## config.mk

```make
export PLATFORM = asap7
export DESIGN_NAME = commu_rx
export DESIGN_NICKNAME = d
export VERILOG_FILES = /design/src/rtl/commu_pkg.sv /design/src/rtl/commu_uart_rx.sv /design/src/rtl/commu_rx.sv
export SDC_FILE = /design/constraint.sdc
export NUM_CORES = 1
export LEC_CHECK = 0
export BUFFER_PORTS_ARGS = -buffer_cell BUFx3_ASAP7_75t_R
export CORE_UTILIZATION = 35
export CORNER = WC
export DETAILED_ROUTE_END_ITERATION = 10
export SYNTH_ARGS = -nofsm -noshare
export SYNTH_HDL_FRONTEND = slang
export SYNTH_SLANG_ARGS = --single-unit
```

## constraint.sdc

```tcl
# times in ps, capacitances in fF
create_clock -name clk_sys -period 640 [get_ports clk_sys]
set_clock_uncertainty 20 [all_clocks]
set_input_delay 96 -clock clk_sys [delete_from_list [all_inputs] [get_ports clk_sys]]
set_output_delay 96 -clock clk_sys [all_outputs]
set_load 0.5 [all_outputs]
```

## src/rtl/commu_pkg.sv

```systemverilog
// Shared definitions for the commu serial link: frame header bytes and receiver state encodings.
// Used by both the receive deframer and the transmit side so header bytes stay consistent.
package commu_pkg;

    localparam logic [7:0] HDR0 = 8'hEB;
    localparam logic [7:0] HDR1 = 8'h90;

    typedef enum logic [2:0] {
        HUNT,
        H2,
        ID,
        LENH,
        LENL,
        DATA,
        SUM
    } frm_state_t;

    typedef enum logic [1:0] {
        U_IDLE,
        U_START,
        U_BITS,
        U_STOP
    } uart_state_t;

    function automatic logic [7:0] sum_add(input logic [7:0] acc, input logic [7:0] b);
        return acc + b;
    endfunction

endpackage

```

## src/rtl/commu_uart_rx.sv

```systemverilog
// 8N1 UART receiver, 16x oversampled: 2-FF synchroniser, free-running 1/16-bit tick and
// mid-bit sampler producing rx_byte/byte_vld, or err_stop when the stop bit reads low.
module commu_uart_rx
    import commu_pkg::*;
#(
    parameter int BAUD_DIV = 27
) (
    input  logic       clk_sys,
    input  logic       rst,
    input  logic       rx_a,
    output logic [7:0] rx_byte,
    output logic       byte_vld,
    output logic       err_stop
);

    localparam int TW = (BAUD_DIV > 1) ? $clog2(BAUD_DIV) : 1;
    localparam logic [TW-1:0] TICK_MAX = TW'(BAUD_DIV - 1);

    logic          rx_s1, rx_s2, rx_d;
    logic [TW-1:0] tick_cnt;
    logic          tick;
    logic          fall;

    uart_state_t   ust, ust_nx;
    logic [3:0]    sub_cnt, sub_nx;
    logic [2:0]    bit_idx, bit_nx;
    logic [7:0]    shreg, sh_nx;
    logic          vld_nx, serr_nx;

    always_ff @(posedge clk_sys or posedge rst) begin
        if (rst) begin
            rx_s1    <= 1'b1;
            rx_s2    <= 1'b1;
            rx_d     <= 1'b1;
            tick_cnt <= '0;
        end else begin
            rx_s1    <= rx_a;
            rx_s2    <= rx_s1;
            rx_d     <= rx_s2;
            tick_cnt <= (tick_cnt == TICK_MAX) ? '0 : tick_cnt + TW'(1);
        end
    end

    assign tick = (tick_cnt == TICK_MAX);
    assign fall = rx_d & ~rx_s2;

    always_ff @(posedge clk_sys or posedge rst) begin
        if (rst) begin
            ust      <= U_IDLE;
            sub_cnt  <= '0;
            bit_idx  <= '0;
            byte_vld <= 1'b0;
            err_stop <= 1'b0;
        end else begin
            ust      <= ust_nx;
            sub_cnt  <= sub_nx;
            bit_idx  <= bit_nx;
            byte_vld <= vld_nx;
            err_stop <= serr_nx;
        end
    end

    always_ff @(posedge clk_sys) begin
        shreg <= sh_nx;
    end

    // Start bit is confirmed at its 8th tick (mid-bit); every later sample is 16 ticks apart.
    always_comb begin
        ust_nx  = ust;
        sub_nx  = sub_cnt;
        bit_nx  = bit_idx;
        sh_nx   = shreg;
        vld_nx  = 1'b0;
        serr_nx = 1'b0;
        case (ust)
            U_IDLE: begin
                if (fall) begin
                    ust_nx = U_START;
                    sub_nx = '0;
                end
            end
            U_START: begin
                if (tick) begin
                    if (sub_cnt == 4'd7) begin
                        sub_nx = '0;
                        bit_nx = '0;
                        ust_nx = rx_s2 ? U_IDLE : U_BITS;
                    end else begin
                        sub_nx = sub_cnt + 4'd1;
                    end
                end
            end
            U_BITS: begin
                if (tick) begin
                    if (sub_cnt == 4'd15) begin
                        sub_nx = '0;
                        sh_nx  = {rx_s2, shreg[7:1]};
                        if (bit_idx == 3'd7) begin
                            ust_nx = U_STOP;
                        end else begin
                            bit_nx = bit_idx + 3'd1;
                        end
                    end else begin
                        sub_nx = sub_cnt + 4'd1;
                    end
                end
            end
            U_STOP: begin
                if (tick) begin
                    if (sub_cnt == 4'd15) begin
                        sub_nx  = '0;
                        vld_nx  = rx_s2;
                        serr_nx = ~rx_s2;
                        ust_nx  = U_IDLE;
                    end else begin
                        sub_nx = sub_cnt + 4'd1;
                    end
                end
            end
            default: ust_nx = U_IDLE;
        endcase
    end

    assign rx_byte = shreg;

endmodule

```

## src/rtl/commu_rx.sv

```systemverilog
// commu link receiver: UART byte recovery plus packet deframer (EB 90 | ID | LEN | payload | SUM).
// Optional inter-byte timeout is built when COMMU_RX_TMO_EN is defined.
module commu_rx
    import commu_pkg::*;
#(
    parameter int          BAUD_DIV = 27,
    parameter logic [15:0] MAX_LEN  = 16'd2048,
    parameter logic [23:0] TMO_CYC  = 24'd500000
) (
    input  logic       clk_sys,
    input  logic       rst,
    input  logic       rx_a,
    input  logic [7:0] dev_id,
    output logic [7:0] pk_data,
    output logic       pk_vld,
    output logic       pk_frm,
    output logic       pk_ok,
    output logic       pk_err,
    output logic       err_stop
);

    logic [7:0]  u_byte;
    logic        u_vld;
    logic        u_err_stop;

    frm_state_t  state, state_nx;
    logic [7:0]  sum_acc, sum_nx;
    logic [15:0] byte_cnt, cnt_nx;
    logic [7:0]  len_h, len_h_nx;
    logic [15:0] len_w;
    logic [7:0]  data_p0;
    logic        vld_p0, frm_p0, ok_p0, err_p0;
    logic        tmo_hit;

    commu_uart_rx #(
        .BAUD_DIV(BAUD_DIV)
    ) u_uart (
        .clk_sys (clk_sys),
        .rst     (rst),
        .rx_a    (rx_a),
        .rx_byte (u_byte),
        .byte_vld(u_vld),
        .err_stop(u_err_stop)
    );

`ifdef COMMU_RX_TMO_EN
    logic [23:0] tmo_cnt;

    // Counter holds cycles since the last byte; it only runs while a frame is in progress.
    always_ff @(posedge clk_sys or posedge rst) begin
        if (rst) begin
            tmo_cnt <= '0;
        end else if (u_vld) begin
            tmo_cnt <= 24'd1;
        end else if (state == HUNT) begin
            tmo_cnt <= '0;
        end else if (!tmo_hit) begin
            tmo_cnt <= tmo_cnt + 24'd1;
        end
    end

    assign tmo_hit = (state != HUNT) && (tmo_cnt == TMO_CYC - 24'd1);
`else
    logic unused_tmo;
    assign unused_tmo = ^TMO_CYC;
    assign tmo_hit    = 1'b0;
`endif

    assign len_w = {len_h, u_byte};

    always_ff @(posedge clk_sys or posedge rst) begin
        if (rst) begin
            state    <= HUNT;
            sum_acc  <= '0;
            byte_cnt <= '0;
            len_h    <= '0;
        end else begin
            state    <= state_nx;
            sum_acc  <= sum_nx;
            byte_cnt <= cnt_nx;
            len_h    <= len_h_nx;
        end
    end

    // Deframer: stop-bit errors take priority over bytes, which take priority over timeout.
    always_comb begin
        state_nx = state;
        sum_nx   = sum_acc;
        cnt_nx   = byte_cnt;
        len_h_nx = len_h;
        data_p0  = pk_data;
        vld_p0   = 1'b0;
        frm_p0   = pk_frm;
        ok_p0    = 1'b0;
        err_p0   = 1'b0;
        if (u_err_stop) begin
            if (state != HUNT) begin
                err_p0   = 1'b1;
                frm_p0   = 1'b0;
                state_nx = HUNT;
            end
        end else if (u_vld) begin
            case (state)
                HUNT: begin
                    if (u_byte == HDR0) state_nx = H2;
                end
                H2: begin
                    if (u_byte == HDR1)      state_nx = ID;
                    else if (u_byte != HDR0) state_nx = HUNT;
                end
                ID: begin
                    if (u_byte == dev_id) begin
                        sum_nx   = u_byte;
                        state_nx = LENH;
                    end else begin
                        state_nx = HUNT;
                    end
                end
                LENH: begin
                    len_h_nx = u_byte;
                    sum_nx   = sum_add(sum_acc, u_byte);
                    state_nx = LENL;
                end
                LENL: begin
                    sum_nx = sum_add(sum_acc, u_byte);
                    cnt_nx = len_w;
                    if (len_w == 16'd0) begin
                        state_nx = SUM;
                    end else if (len_w > MAX_LEN) begin
                        err_p0   = 1'b1;
                        state_nx = HUNT;
                    end else begin
                        state_nx = DATA;
                    end
                end
                DATA: begin
                    data_p0 = u_byte;
                    vld_p0  = 1'b1;
                    frm_p0  = 1'b1;
                    sum_nx  = sum_add(sum_acc, u_byte);
                    cnt_nx  = byte_cnt - 16'd1;
                    if (byte_cnt == 16'd1) state_nx = SUM;
                end
                SUM: begin
                    ok_p0    = (u_byte == sum_acc);
                    err_p0   = (u_byte != sum_acc);
                    frm_p0   = 1'b0;
                    state_nx = HUNT;
                end
                default: state_nx = HUNT;
            endcase
        end else if (tmo_hit) begin
            err_p0   = 1'b1;
            frm_p0   = 1'b0;
            state_nx = HUNT;
        end
    end

    // Output stage: one clock after the UART byte strobe.
    always_ff @(posedge clk_sys or posedge rst) begin
        if (rst) begin
            pk_data  <= '0;
            pk_vld   <= 1'b0;
            pk_frm   <= 1'b0;
            pk_ok    <= 1'b0;
            pk_err   <= 1'b0;
            err_stop <= 1'b0;
        end else begin
            pk_data  <= data_p0;
            pk_vld   <= vld_p0;
            pk_frm   <= frm_p0;
            pk_ok    <= ok_p0;
            pk_err   <= err_p0;
            err_stop <= u_err_stop;
        end
    end

endmodule

```

**Word level (Yosys, flattened, before mapping)**

Index checks and enable logic that the tools add are counted.

- Register bits after elaboration: 75
- Input port bits: 11
- Output and inout bits: 13
- Logic and storage cells: 144

- Add/subtract/negate cells: 5
- $lt $le $gt $ge: 1
- Eq/ne operators: 35
- Muxes and demuxes: 59
- Bitwise gates (word level): 3
- Reduce and logical (&&, ||, !) cells: 21

Operator list:

| cell | number |
|---|---|
| two-way mux 3 bit | 14 |
| case mux 16 bit (2 select lines) | 1 |
| two-way mux 1 bit | 20 |
| two-way mux 2 bit | 10 |
| two-way mux 4 bit | 5 |
| inequality test 2 x 1 -> 1 bit (second input constant) | 9 |
| case mux 3 bit (6 select lines) | 1 |
| AND reduction 3 bit | 6 |
| equality test 16 x 1 -> 1 bit (second input constant) | 1 |
| equality test 8 bit | 2 |
| equality test 8 bit (second input constant) | 2 |
| greater-than comparator 16 x 12 -> 1 bit (second input constant) | 1 |
| logical NOT 16 bit | 1 |
| case mux 8 bit (2 select lines) | 1 |
| subtractor 16 x 1 -> 16 bit (second input constant) | 1 |
| equality test 3 bit (second input constant) | 4 |
| case mux 4 bit (3 select lines) | 1 |
| adder 8 bit | 1 |
| two-way mux 8 bit | 1 |
| inequality test 8 bit | 1 |
| inequality test 8 bit (second input constant) | 1 |
| case mux 2 bit (4 select lines) | 1 |
| AND reduction 8 bit | 1 |
| nonzero test 2 bit | 4 |
| other kinds (26) | 34 |

**Logic depth before layout (Yosys ltp)**

Gate-level depths: netlist of the first run.

- Word-level depth: 6
- Gate-level depth with buffers: 9
- Depth with buffers taken out: 8

**Modules after synthesis**

From an unflattened synthesis of the first run, not the netlist that was laid out.

- Cells, all modules: 530
- Area, all modules: 70.859 µm²

Modules (own cells, without submodules):

| module | times used | cells an instance | area each (µm²) | seq. area each (µm²) |
|---|---|---|---|---|
| commu_rx | 1 | 387 | 50.768 | 18.196 |
| commu_uart_rx | 1 | 143 | 20.091 | 9.535 |

**Worst setup path before layout of the first run**

Ideal clock, no wire load.

- Path kind: reg2reg
- Start point: register u_uart.shreg[0] (netlist: u_uart.rx_byte[0])
- End point: register sum_acc[6]
- Setup time: 34.5 ps
- Arrival: 465.4 ps
- Required time: 585.5 ps
- Path slack: 120.1 ps
- Cell stages (with the launch flop): 10
- Path buffers: 1
- Clock period less this slack: 519.9 ps
- Cell sequence: DFFHQNx1 -> BUFx3 -> NOR2x1 -> FAx1 -> MAJx2 -> MAJx2 -> AO221x1 -> AO21x1 -> AOI21x1 -> AO211x2

- Word-level cells in the longest chain between the ends: 3
- Elaborated cells on any way between the ends: 5
- Classes of those cells: add/sub: 1; eq/ne: 2; mux: 1; reduce/logical: 1

RTL lines:

| element | RTL line | text |
|---|---|---|
| from (decl) | commu_uart_rx.sv:27 | `logic [7:0] shreg, sh_nx;` |
| from (signal assigned) | commu_uart_rx.sv:64 | `shreg <= sh_nx;` |
| parallel branches: the longest is 3 deep, another holds adder 8 bit | n/a |  |
| to (signal assigned) | commu_rx.sv:79 | `sum_acc <= sum_nx;` |
| to (decl) | commu_rx.sv:27 | `logic [7:0] sum_acc, sum_nx;` |

Several ways; the timed one is not identified.
A chain may end at the register's enable or synchronous reset.

**Worst setup path after layout of the first run**

- Start point: register u_uart.tick_cnt[2]
- End point: register u_uart.bit_idx[2]

- Word-level cells in the longest chain between the ends: 3
- Elaborated cells on any way between the ends: 4
- Classes of those cells: eq/ne: 3; reduce/logical: 1

RTL lines:

| element | RTL line | text |
|---|---|---|
| from (decl) | commu_uart_rx.sv:20 | `logic [TW-1:0] tick_cnt;` |
| from (signal assigned) | commu_uart_rx.sv:40 | `tick_cnt <= (tick_cnt == TICK_MAX) ? '0 : tick_cnt + TW'(1);` |
| equality test 5 bit (*) | commu_uart_rx.sv:44 | `assign tick = (tick_cnt == TICK_MAX);` |
| inequality test 2 x 1 -> 1 bit (no line) | n/a |  |
| AND reduction 6 bit (no line) (*) | n/a |  |
| to (signal assigned) | commu_uart_rx.sv:57 | `bit_idx <= bit_nx;` |
| to (decl) | commu_uart_rx.sv:26 | `logic [2:0] bit_idx, bit_nx;` |

Mark *: on every way between the ends. The rest lies on a longest branch, timed or not.

==> metrics.yaml, run 1 <==
status: "completed"
timing.final.crit_share: 0.893
synth_compound_area_frac: 0.263
drc: 0
endpoint_kind: "register"
synth-warning-count: 1
power_leakage_uw: 0.948
fmax_mhz: 1750
ys_seq_area_frac: 0.396
synthTopCellsByCount: "67 x DFFASRHQNx1, 62 x INVx1, 48 x AO21x1"
final-hold-violation-count: 0
antennaDiodeCount: 0
vias: 5071
path_cells: "INVx2 > OR5x1 > OR4x1 > OR3x1 > OR3x1 > AOI21x1"
syn_inst: 517
dr.pass1.iters: 4
ioPinCount: 24
power_uw: 147
path_max_fanout: 16
cts.root.buffer_cell: "BUFx4"
async_flop_share: 0.893
fin_hold_ws_ps: 28.4
synth-xor-area-share: 0.0367
cpMostUsedCell: "OR3x1"
antenna_left: 0
crit_family: "simple AND/OR/NAND/NOR gates"
start_kind: "register"
port_buffers: 23
hold_path.class: "in -> reg"
hold_end: "u_uart.rx_s1$_DFF_PP1_"
die_h_um: 16.1
synth_fa_ha_area_frac: 0.00667
whs_path_depth: 3
grt.overflow.total: 0
synth.most_common_cell: "DFFASRHQNx1"
worstSkewPairLatency_ps: 95
swShare: 0.308
irDropWorstVdd_mv: 0.671
finalNetCount: 612
dp_hpwl_um: 1060
setup_viol: 0
place_ws_ps: 71.0
worst-path-buf-inv: 1
reg2reg_slack_ps: 68
layout_setup_ws_ps: 68.4
grt.total_usage: 0.0689
cp.required_ps: 685
setup.worst_path.class: "reg -> reg"
fp-row-count: 52
dominantRegCellSynth: "DFFASRHQNx1"
cts.sinks: 75
relSlewSlack: 0.220
wl_m3_um: 744
wl_m4_um: 108
p_clk_frac: 0.475
drt_iter0_drc: 99
cts_setup_buffers: 0
power_density_nw_per_um2: 1890
crit_slowest_cell: "DFFASRHQNx1"
avgSynthCellArea_um2: 0.135
internal_power_uw: 101
grt_setup_unrepaired: "false"
slowest_delay_ps: 129
combPwrFrac: 0.053
wl_um: 1480
power_frac_seq: 0.472
cts_made_buffers: 9
synth_top_cell_area_share: 0.363
synth_area_um2: 70.0
max_slew.worst_pin.slew_ps: 249
grt_start_max_net_pins: 51
grt_pass1_vias: 4510
vias_per_cell: 7.15
wl_per_cell_um: 2.09
core_um2: 198
drv_slew: 0
die-area_um2: 261
finalCriticalPeriod_ps: 572
areaGrowthSynthToFinish_pct: 10.9
synth_area_leader_cell: "DFFASRHQNx1"
ys_ff_latch: 75
synthSimpleGateAreaFrac: 0.207
synth_comb_area_leader: "compound AO/OA/AOI/OAI gates"
synth.area.top_cells: "DFFASRHQNx1 36%, OA21x2 6.4%, AO21x1 6.0%"
ys_types: 44
rr_worst_depth: 6
critical_path_arrival_ps: 617
crit-reg2reg-launch: "u_uart.tick_cnt[2]$_DFF_PP0_"
worstHoldStart: "rx_a"
fin_util: 0.392
p_switching_uw: 45.2
clk_pin_slew_worst_paths_ps: 37
timing.setup.tns_ps: 0
cts_tree: "done"
gp_congestion: 0.558
grt_pass1_wl_um: 2290
drv_cap: 0
clk_path_buf_depth: 2
layout-drive-gt1-share: 0.298
die_x_um: 16.1
wl_m2_um: 601
rr_endpoint: "u_uart.bit_idx[2]$_DFFE_PP0P_"
start_util: 0.354
h-tree-depth: 3
## stage by stage
step	instance area, um^2	instances
4_1_cts	77.6	709
2_1_floorplan	72.9	583
5_1_grt	77.6	709
3_3_place_gp	75.9	691
6_report	77.6	709
3_5_place_dp	75.9	691
## repair_timing
item                      CTS  global route
hold buffers                2             0
gates resized for setup     0             0
hold endpoints to repair    1             0
## sequential cells by signal (all words and copies together), names as in the netlist, 2 cells and up
signal           flops
byte_cnt            16
len_h                8
pk_data              8
sum_acc              8
u_uart.rx_byte       8
u_uart.tick_cnt      5
u_uart.sub_cnt       4
state                3
u_uart.bit_idx       3
u_uart.ust           2
## metal layers
metal / global-route usage / up-vias / share of wire
M3: 0.139 / 248 / 0.50
M2: 0.162 / 2903 / 0.41
M5: 0.0190 / 0 / 0.018
M4: 0.0158 / 26 / 0.073
M6: 0 / 0 / 0
M1: - / 1894 / -
M7: 0 / - / 0
## power groups by stage
stage | clock network, uW | registers, uW | logic (uW)
detailed placement | 0 | 71.5 | 7.66
global placement | 0 | 71.5 | 7.62
global route | 74.1 | 69.2 | 8.46
CTS | 71.1 | 69.2 | 7.83
floorplan | 0 | 71.6 | 5.64
finish | 69.6 | 69.2 | 7.85
## cells by family after synthesis
kind of cell    after synthesis
compound gates              165
simple gates                155
buf+inv                     102
flops                        75
xor+xnor                     16
fa+ha+maj                     3
other cells                   1
## cell type report
cell class / instances / area (um^2)
Clock buffer: 13 / 1.34
Timing Repair Buffer: 44 / 3.54
Clock inverter: 3 / 0.262
Sequential cell: 75 / 27.7
Inverter: 64 / 2.86
Fill cell: 979 / 120
Multi-Input combinational cell: 339 / 35.9
Tie cell: 67 / 2.93
Tap cell: 104 / 3.03
## layout by cell type (no fill, tap or decap), drive strengths merged, types with 8 or more instances in the layout
master and n:
OA211 12, OAI21 15, OR2 11, DFFHQN 8
NAND2 33, INV 67, AOI21 11, OR4 12
AO21 48, AND3 24, BUF 57, DFFASRHQN 67
OR3 15, XOR2 15, TIEHI 67, OA21 44
AND2 26, AO32 9, NOR2 10, AND4 14
## worst register-to-register path: stages, from the launching register on
cell         delay (ps)
DFFASRHQNx1         129
INVx2                25
OR5x1                94
OR4x1                76
OR3x1               115
OR3x1                66
AOI21x1              19
## worst max-delay path by stage
stage | cells past startpoint | slack (ps) | endpoint | start
floorplan | 1 | 108 | u_uart.rx_d$_DFF_PP1_ | rst
global placement | 6 | 80 | u_uart.bit_idx[2]$_DFFE_PP0P_ | u_uart.tick_cnt[2]$_DFF_PP0_
detailed placement | 6 | 71 | u_uart.bit_idx[2]$_DFFE_PP0P_ | u_uart.tick_cnt[2]$_DFF_PP0_
CTS | 6 | 70 | u_uart.bit_idx[2]$_DFFE_PP0P_ | u_uart.tick_cnt[2]$_DFF_PP0_
global route | 6 | 56 | u_uart.bit_idx[2]$_DFFE_PP0P_ | u_uart.tick_cnt[2]$_DFF_PP0_
finish | 6 | 68 | u_uart.bit_idx[2]$_DFFE_PP0P_ | u_uart.tick_cnt[2]$_DFF_PP0_
Power figures use the tool's default switching activity.
==> run 2, diff against run 1 <==
--- a/config.mk
+++ b/config.mk
@@ -6,7 +6,7 @@
 export NUM_CORES = 1
 export LEC_CHECK = 0
 export BUFFER_PORTS_ARGS = -buffer_cell BUFx3_ASAP7_75t_R
-export CORE_UTILIZATION = 35
+export CORE_UTILIZATION = 25
 export CORNER = WC
 export DETAILED_ROUTE_END_ITERATION = 10
 export SYNTH_ARGS = -nofsm -noshare
==> run 2 against run 1 <==
Worst setup slack improved by 1.2 ps. Critical endpoint unchanged. Wire length rose by 0.61%. Cell count is 2.3% higher. Clock power up 1%. Design area is 0.81% higher. Global-route usage fell by 1.7 points. Highest routed layer unchanged. Critical path type unchanged.
==> metrics.yaml, run 2 (same netlist as run 1, synthesis figures left out) <==
timing.final.crit_share: 0.891
power_leakage_uw: 0.947
timing.setup.tns_ps: 0
gp_congestion: 0.560
die-area_um2: 351
drt_iter0_drc: 161
crit-reg2reg-launch: "u_uart.tick_cnt[2]$_DFF_PP0_"
finalNetCount: 610
dp_hpwl_um: 1050
layout-drive-gt1-share: 0.295
drv_slew: 0
layout_setup_ws_ps: 69.5
finalCriticalPeriod_ps: 570
cts.root.buffer_cell: "BUFx4"
start_kind: "register"
die_x_um: 18.7
cp.required_ps: 690
mostFrequentLayoutCells: "67 x DFFASRHQNx1, 67 x TIEHIx1, 61 x INVx1, 48 x AO21x1, 44 x OA21x2"
status: "completed"
instances_no_fill: 725
areaGrowthSynthToFinish_pct: 11.8
vias: 5033
grt_setup_unrepaired: "false"
port_buffers: 23
dr.pass1.iters: 4
hold_path.class: "in -> async"
fin_hold_ws_ps: 17.2
path_max_fanout: 17
cts.sinks: 75
rr_endpoint: "u_uart.bit_idx[2]$_DFFE_PP0P_"
fp-row-count: 61
regMostFlops: "byte_cnt"
critical_path_arrival_ps: 621
place_area_um2: 76.3
drv_cap: 0
startpoint: "u_uart.tick_cnt[2]$_DFF_PP0_"
final_area_um2: 78.2
worstSkewPairLatency_ps: 96
setup_viol: 0
wl_um: 1490
irDropWorstVdd_mv: 0.778
start_util: 0.255
critical_path.endpoint: "u_uart.bit_idx[2]$_DFFE_PP0P_"
grt.total_usage: 0.0522
largest_reg_flops: 16
reg2reg_slack_ps: 70
dp.cells: 707
final-hold-violation-count: 0
relSlewSlack: 0.323
core_um2: 275
grt.overflow.total: 0
die_h_um: 18.7
clk_path_buf_depth: 2
place_ws_ps: 69.3
cts_resized: 0
drc: 0
grt_pass1_vias: 4417
rr_worst_depth: 6
cts_tree: "done"
cts_made_buffers: 9
vias_per_cell: 6.94
h-tree-depth: 3
clk_pin_slew_worst_paths_ps: 43
ioPinCount: 24
max_slew.worst_pin.slew_ps: 217
wl_per_cell_um: 2.05
antennaDiodeCount: 0
grt_start_max_net_pins: 38
power_density_nw_per_um2: 1890
setup.worst_path.class: "reg -> reg"
grt_pass1_wl_um: 2300
fmax_mhz: 1750
antenna_left: 0
endpoint_kind: "register"
-- run 2: cell types whose count changed in the layout (fill, tap and decap cells not counted), sizes merged --
cell and change:
CKINVDC +1, INV +1, BUF -4
-- run 2: area by class of cell --
type / instances / area, um^2
multi-input combinational: 339 / 35.9
fill: 1332 / 197
inverter: 64 / 2.86
tap: 122 / 3.56
sequential: 75 / 27.7
timing repair buffer: 42 / 3.44
tie: 67 / 2.93
clock inverter: 5 / 0.642
clock buffer: 11 / 1.17
-- run 2: power by group --
| group | switching (uW) | internal [uW] |
|---|---|---|
| clock network | 42.3 | 28.3 |
| registers | 0.148 | 68.9 |
| logic | 5.11 | 2.10 |
-- run 2: how the worst min path moves through the flow --
stage                           startpoint                  endpoint  slack [ps]  cells past startpoint
global route                           rst    pk_data[4]$_DFFE_PP0P_          17                      2
CTS                                    rst   byte_cnt[6]$_DFFE_PP0P_          16                      2
detailed placement  u_uart.rx_s1$_DFF_PP1_    u_uart.rx_s2$_DFF_PP1_          49                      1
global placement    u_uart.rx_s1$_DFF_PP1_    u_uart.rx_s2$_DFF_PP1_          49                      1
finish                                 rst  byte_cnt[15]$_DFFE_PP0P_          17                      2
floorplan           u_uart.rx_s1$_DFF_PP1_    u_uart.rx_s2$_DFF_PP1_          47                      1
-- run 2: worst max-delay path: stages (launching register included) --
cell and delay (ps):
DFFASRHQNx1 127, INVx2 25, OR5x1 93, OR4x1 76, OR3x1 120, OR3x1 66
AOI21x1 19
-- run 2: through the flow --
step,util,power [uW]
3_5_place_dp,0.278,79.4
5_1_grt,0.285,154
4_1_cts,0.285,149
3_3_place_gp,0.278,79.4
6_report,0.285,148
2_1_floorplan,-,77.2
-- run 2: layer usage --
layer / routed length [um] / vias to the layer above / track usage
M1: - / 1890 / -
M2: 625 / 2903 / 0.125
M3: 745 / 221 / 0.104
M4: 98 / 19 / 0.0161
M5: 20 / 0 / 0.0101
M6: 0 / 0 / 0
M7: 0 / - / 0
-- run 2: repair_timing --
action / in CTS / in global routing
setup endpoints to repair: 0 / 0
setup buffers: 0 / 0
hold endpoints to repair: 1 / 0
hold buffers: 2 / 0
==> run 3, diff against run 2 <==
--- a/config.mk
+++ b/config.mk
@@ -8,6 +8,7 @@
 export BUFFER_PORTS_ARGS = -buffer_cell BUFx3_ASAP7_75t_R
 export CORE_UTILIZATION = 25
 export CORNER = WC
+export CTS_BUF_LIST = BUFx16f_ASAP7_75t_R
 export DETAILED_ROUTE_END_ITERATION = 10
 export SYNTH_ARGS = -nofsm -noshare
 export SYNTH_HDL_FRONTEND = slang
--- a/constraint.sdc
+++ b/constraint.sdc
@@ -3,4 +3,4 @@
 set_clock_uncertainty 20 [all_clocks]
 set_input_delay 96 -clock clk_sys [delete_from_list [all_inputs] [get_ports clk_sys]]
 set_output_delay 96 -clock clk_sys [all_outputs]
-set_load 0.5 [all_outputs]
+set_load 5 [all_outputs]
==> run 3 against run 2 <==
Sequential share of layout area shrank 0.74 points. Wire length shrank 0.81%. Sequential power is 1% higher. First-iteration DRC count shrank 2.5%. Largest cell class unchanged. Design area rose by 2.1%. Critical path type unchanged.
==> metrics.yaml, run 3 (same netlist as run 1, synthesis figures left out) <==
timing.setup.tns_ps: 0
finalNetCount: 608
drc: 0
areaGrowthSynthToFinish_pct: 14.2
finalCriticalPeriod_ps: 570
core_um2: 275
irDropWorstVdd_mv: 1.73
fmax_mhz: 1750
die-area_um2: 351
max_slew.worst_pin.slew_ps: 217
critical_path_arrival_ps: 586
layout-drive-gt1-share: 0.290
wl_per_cell_um: 2.04
cts_setup_buffers: 0
fp-row-count: 61
grt_start_max_net_pins: 38
path_cells: "INVx2 > OR5x1 > OR4x1 > OR3x1 > OR3x1 > AOI21x1"
vias_per_cell: 7.03
h-tree-depth: 3
cts_resized: 0
grt_pass1_vias: 4444
cts.sinks: 75
dr.max_layer_used: "M5"
endpoint_kind: "register"
wl_m3_um: 732
port_buffers: 23
start_util: 0.255
cts.root.buffer_cell: "BUFx16f"
drv_slew: 0
final-hold-violation-count: 0
grt_pass1_wl_um: 2300
die_x_um: 18.7
slowest_delay_ps: 120
dp.cells: 707
power_density_nw_per_um2: 2600
drt_iter0_drc: 157
crit_slowest_cell: "DFFASRHQNx1"
hold_path.class: "in -> reg"
cts-hold-fix-buffers: 0
clk_pin_slew_worst_paths_ps: 16
timing.final.crit_share: 0.891
relSlewSlack: 0.320
grt.total_usage: 0.0523
dr.pass1.iters: 4
power_leakage_uw: 0.990
worstSkewPairLatency_ps: 68
cts_tree: "done"
wl_m4_um: 111
regMostFlops: "byte_cnt"
path_max_fanout: 17
start_kind: "register"
cts_made_buffers: 9
dp_hpwl_um: 1050
gp_congestion: 0.560
wl_m2_um: 609
setup_viol: 0
power_uw: 207
status: "completed"
drv_cap: 0
die_h_um: 18.7
grt.overflow.total: 0
cpMostUsedCell: "OR3x1"
cp.required_ps: 656
antenna_left: 0
mostFrequentLayoutCells: "67 x DFFASRHQNx1, 67 x TIEHIx1, 63 x INVx1, 48 x AO21x1, 44 x OA21x2"
grt_setup_unrepaired: "false"
antennaDiodeCount: 0
clk_path_buf_depth: 2
vias: 5083
largest_reg_flops: 16
ioPinCount: 24
instances_no_fill: 723
wl_um: 1480
setup.worst_path.class: "reg -> reg"
==> run 3: changes by cell type in the layout (fill, tap and decap cells not counted) <==
cell and delta:
BUFx16f +9, BUFx2 -3, BUFx8 -1, BUFx4 -9, INVx1 +2
==> run 3: power by group <==
| part | switching (uW) | internal [uW] |
|---|---|---|
| clock network | 50.4 | 78.9 |
| logic | 5.07 | 1.98 |
| registers | 0.149 | 69.9 |
| total | 55.6 | 151 |
==> run 3: metal layers <==
metal  vias to the layer above  global-route usage
M1                        1886                   -
M2                        2913               0.125
M3                         256               0.104
M4                          28              0.0142
M5                           0              0.0129
M6                           0                   0
M7                           -                   0
==> run 3: area by class of cell <==
cell class / count / area (um^2)
Tap cell: 122 / 3.56
Fill cell: 1322 / 195
Sequential cell: 75 / 27.7
Clock buffer: 9 / 2.89
Multi-Input combinational cell: 339 / 35.9
Timing Repair Buffer: 40 / 3.30
Clock inverter: 7 / 0.729
Tie cell: 67 / 2.93
Inverter: 64 / 2.86
==> run 3: final timing paths <==
check                                        startpoint                             to  slack, ps  depth (start not counted)
setup / recovery           u_uart.tick_cnt[2]$_DFF_PP0_  u_uart.bit_idx[2]$_DFFE_PP0P_         70                          6
hold / removal                                     rx_a         u_uart.rx_s1$_DFF_PP1_          8                          1
setup reg to reg           u_uart.tick_cnt[2]$_DFF_PP0_  u_uart.bit_idx[2]$_DFFE_PP0P_         70                          6
hold reg to reg                  u_uart.rx_s1$_DFF_PP1_         u_uart.rx_s2$_DFF_PP1_         48                          1
max in group asynchronous                           rst   u_uart.tick_cnt[3]$_DFF_PP0_        389                          3
min in group asynchronous                           rst         pk_data[4]$_DFFE_PP0P_         55                          2
==> run 3: critical path, delay by kind of cell (launching register included) <==
kind                   cells  cell delay (ps)
flip-flops                 1              120
AO/OA/AOI/OAI              1               19
AND/OR/NAND/NOR            4              354
buffers and inverters      1               25
==> run 3: through the flow <==
stage	setup slack (ps)	hold WS [ps]	instance area, um^2	utilization
2_1_floorplan	108	47.2	72.9	-
3_3_place_gp	74.8	48.7	76.3	0.278
3_5_place_dp	69.3	49.1	76.3	0.278
4_1_cts	72.3	6.43	79.9	0.291
5_1_grt	52.7	7.08	79.9	0.291
6_report	69.7	7.92	79.9	0.291
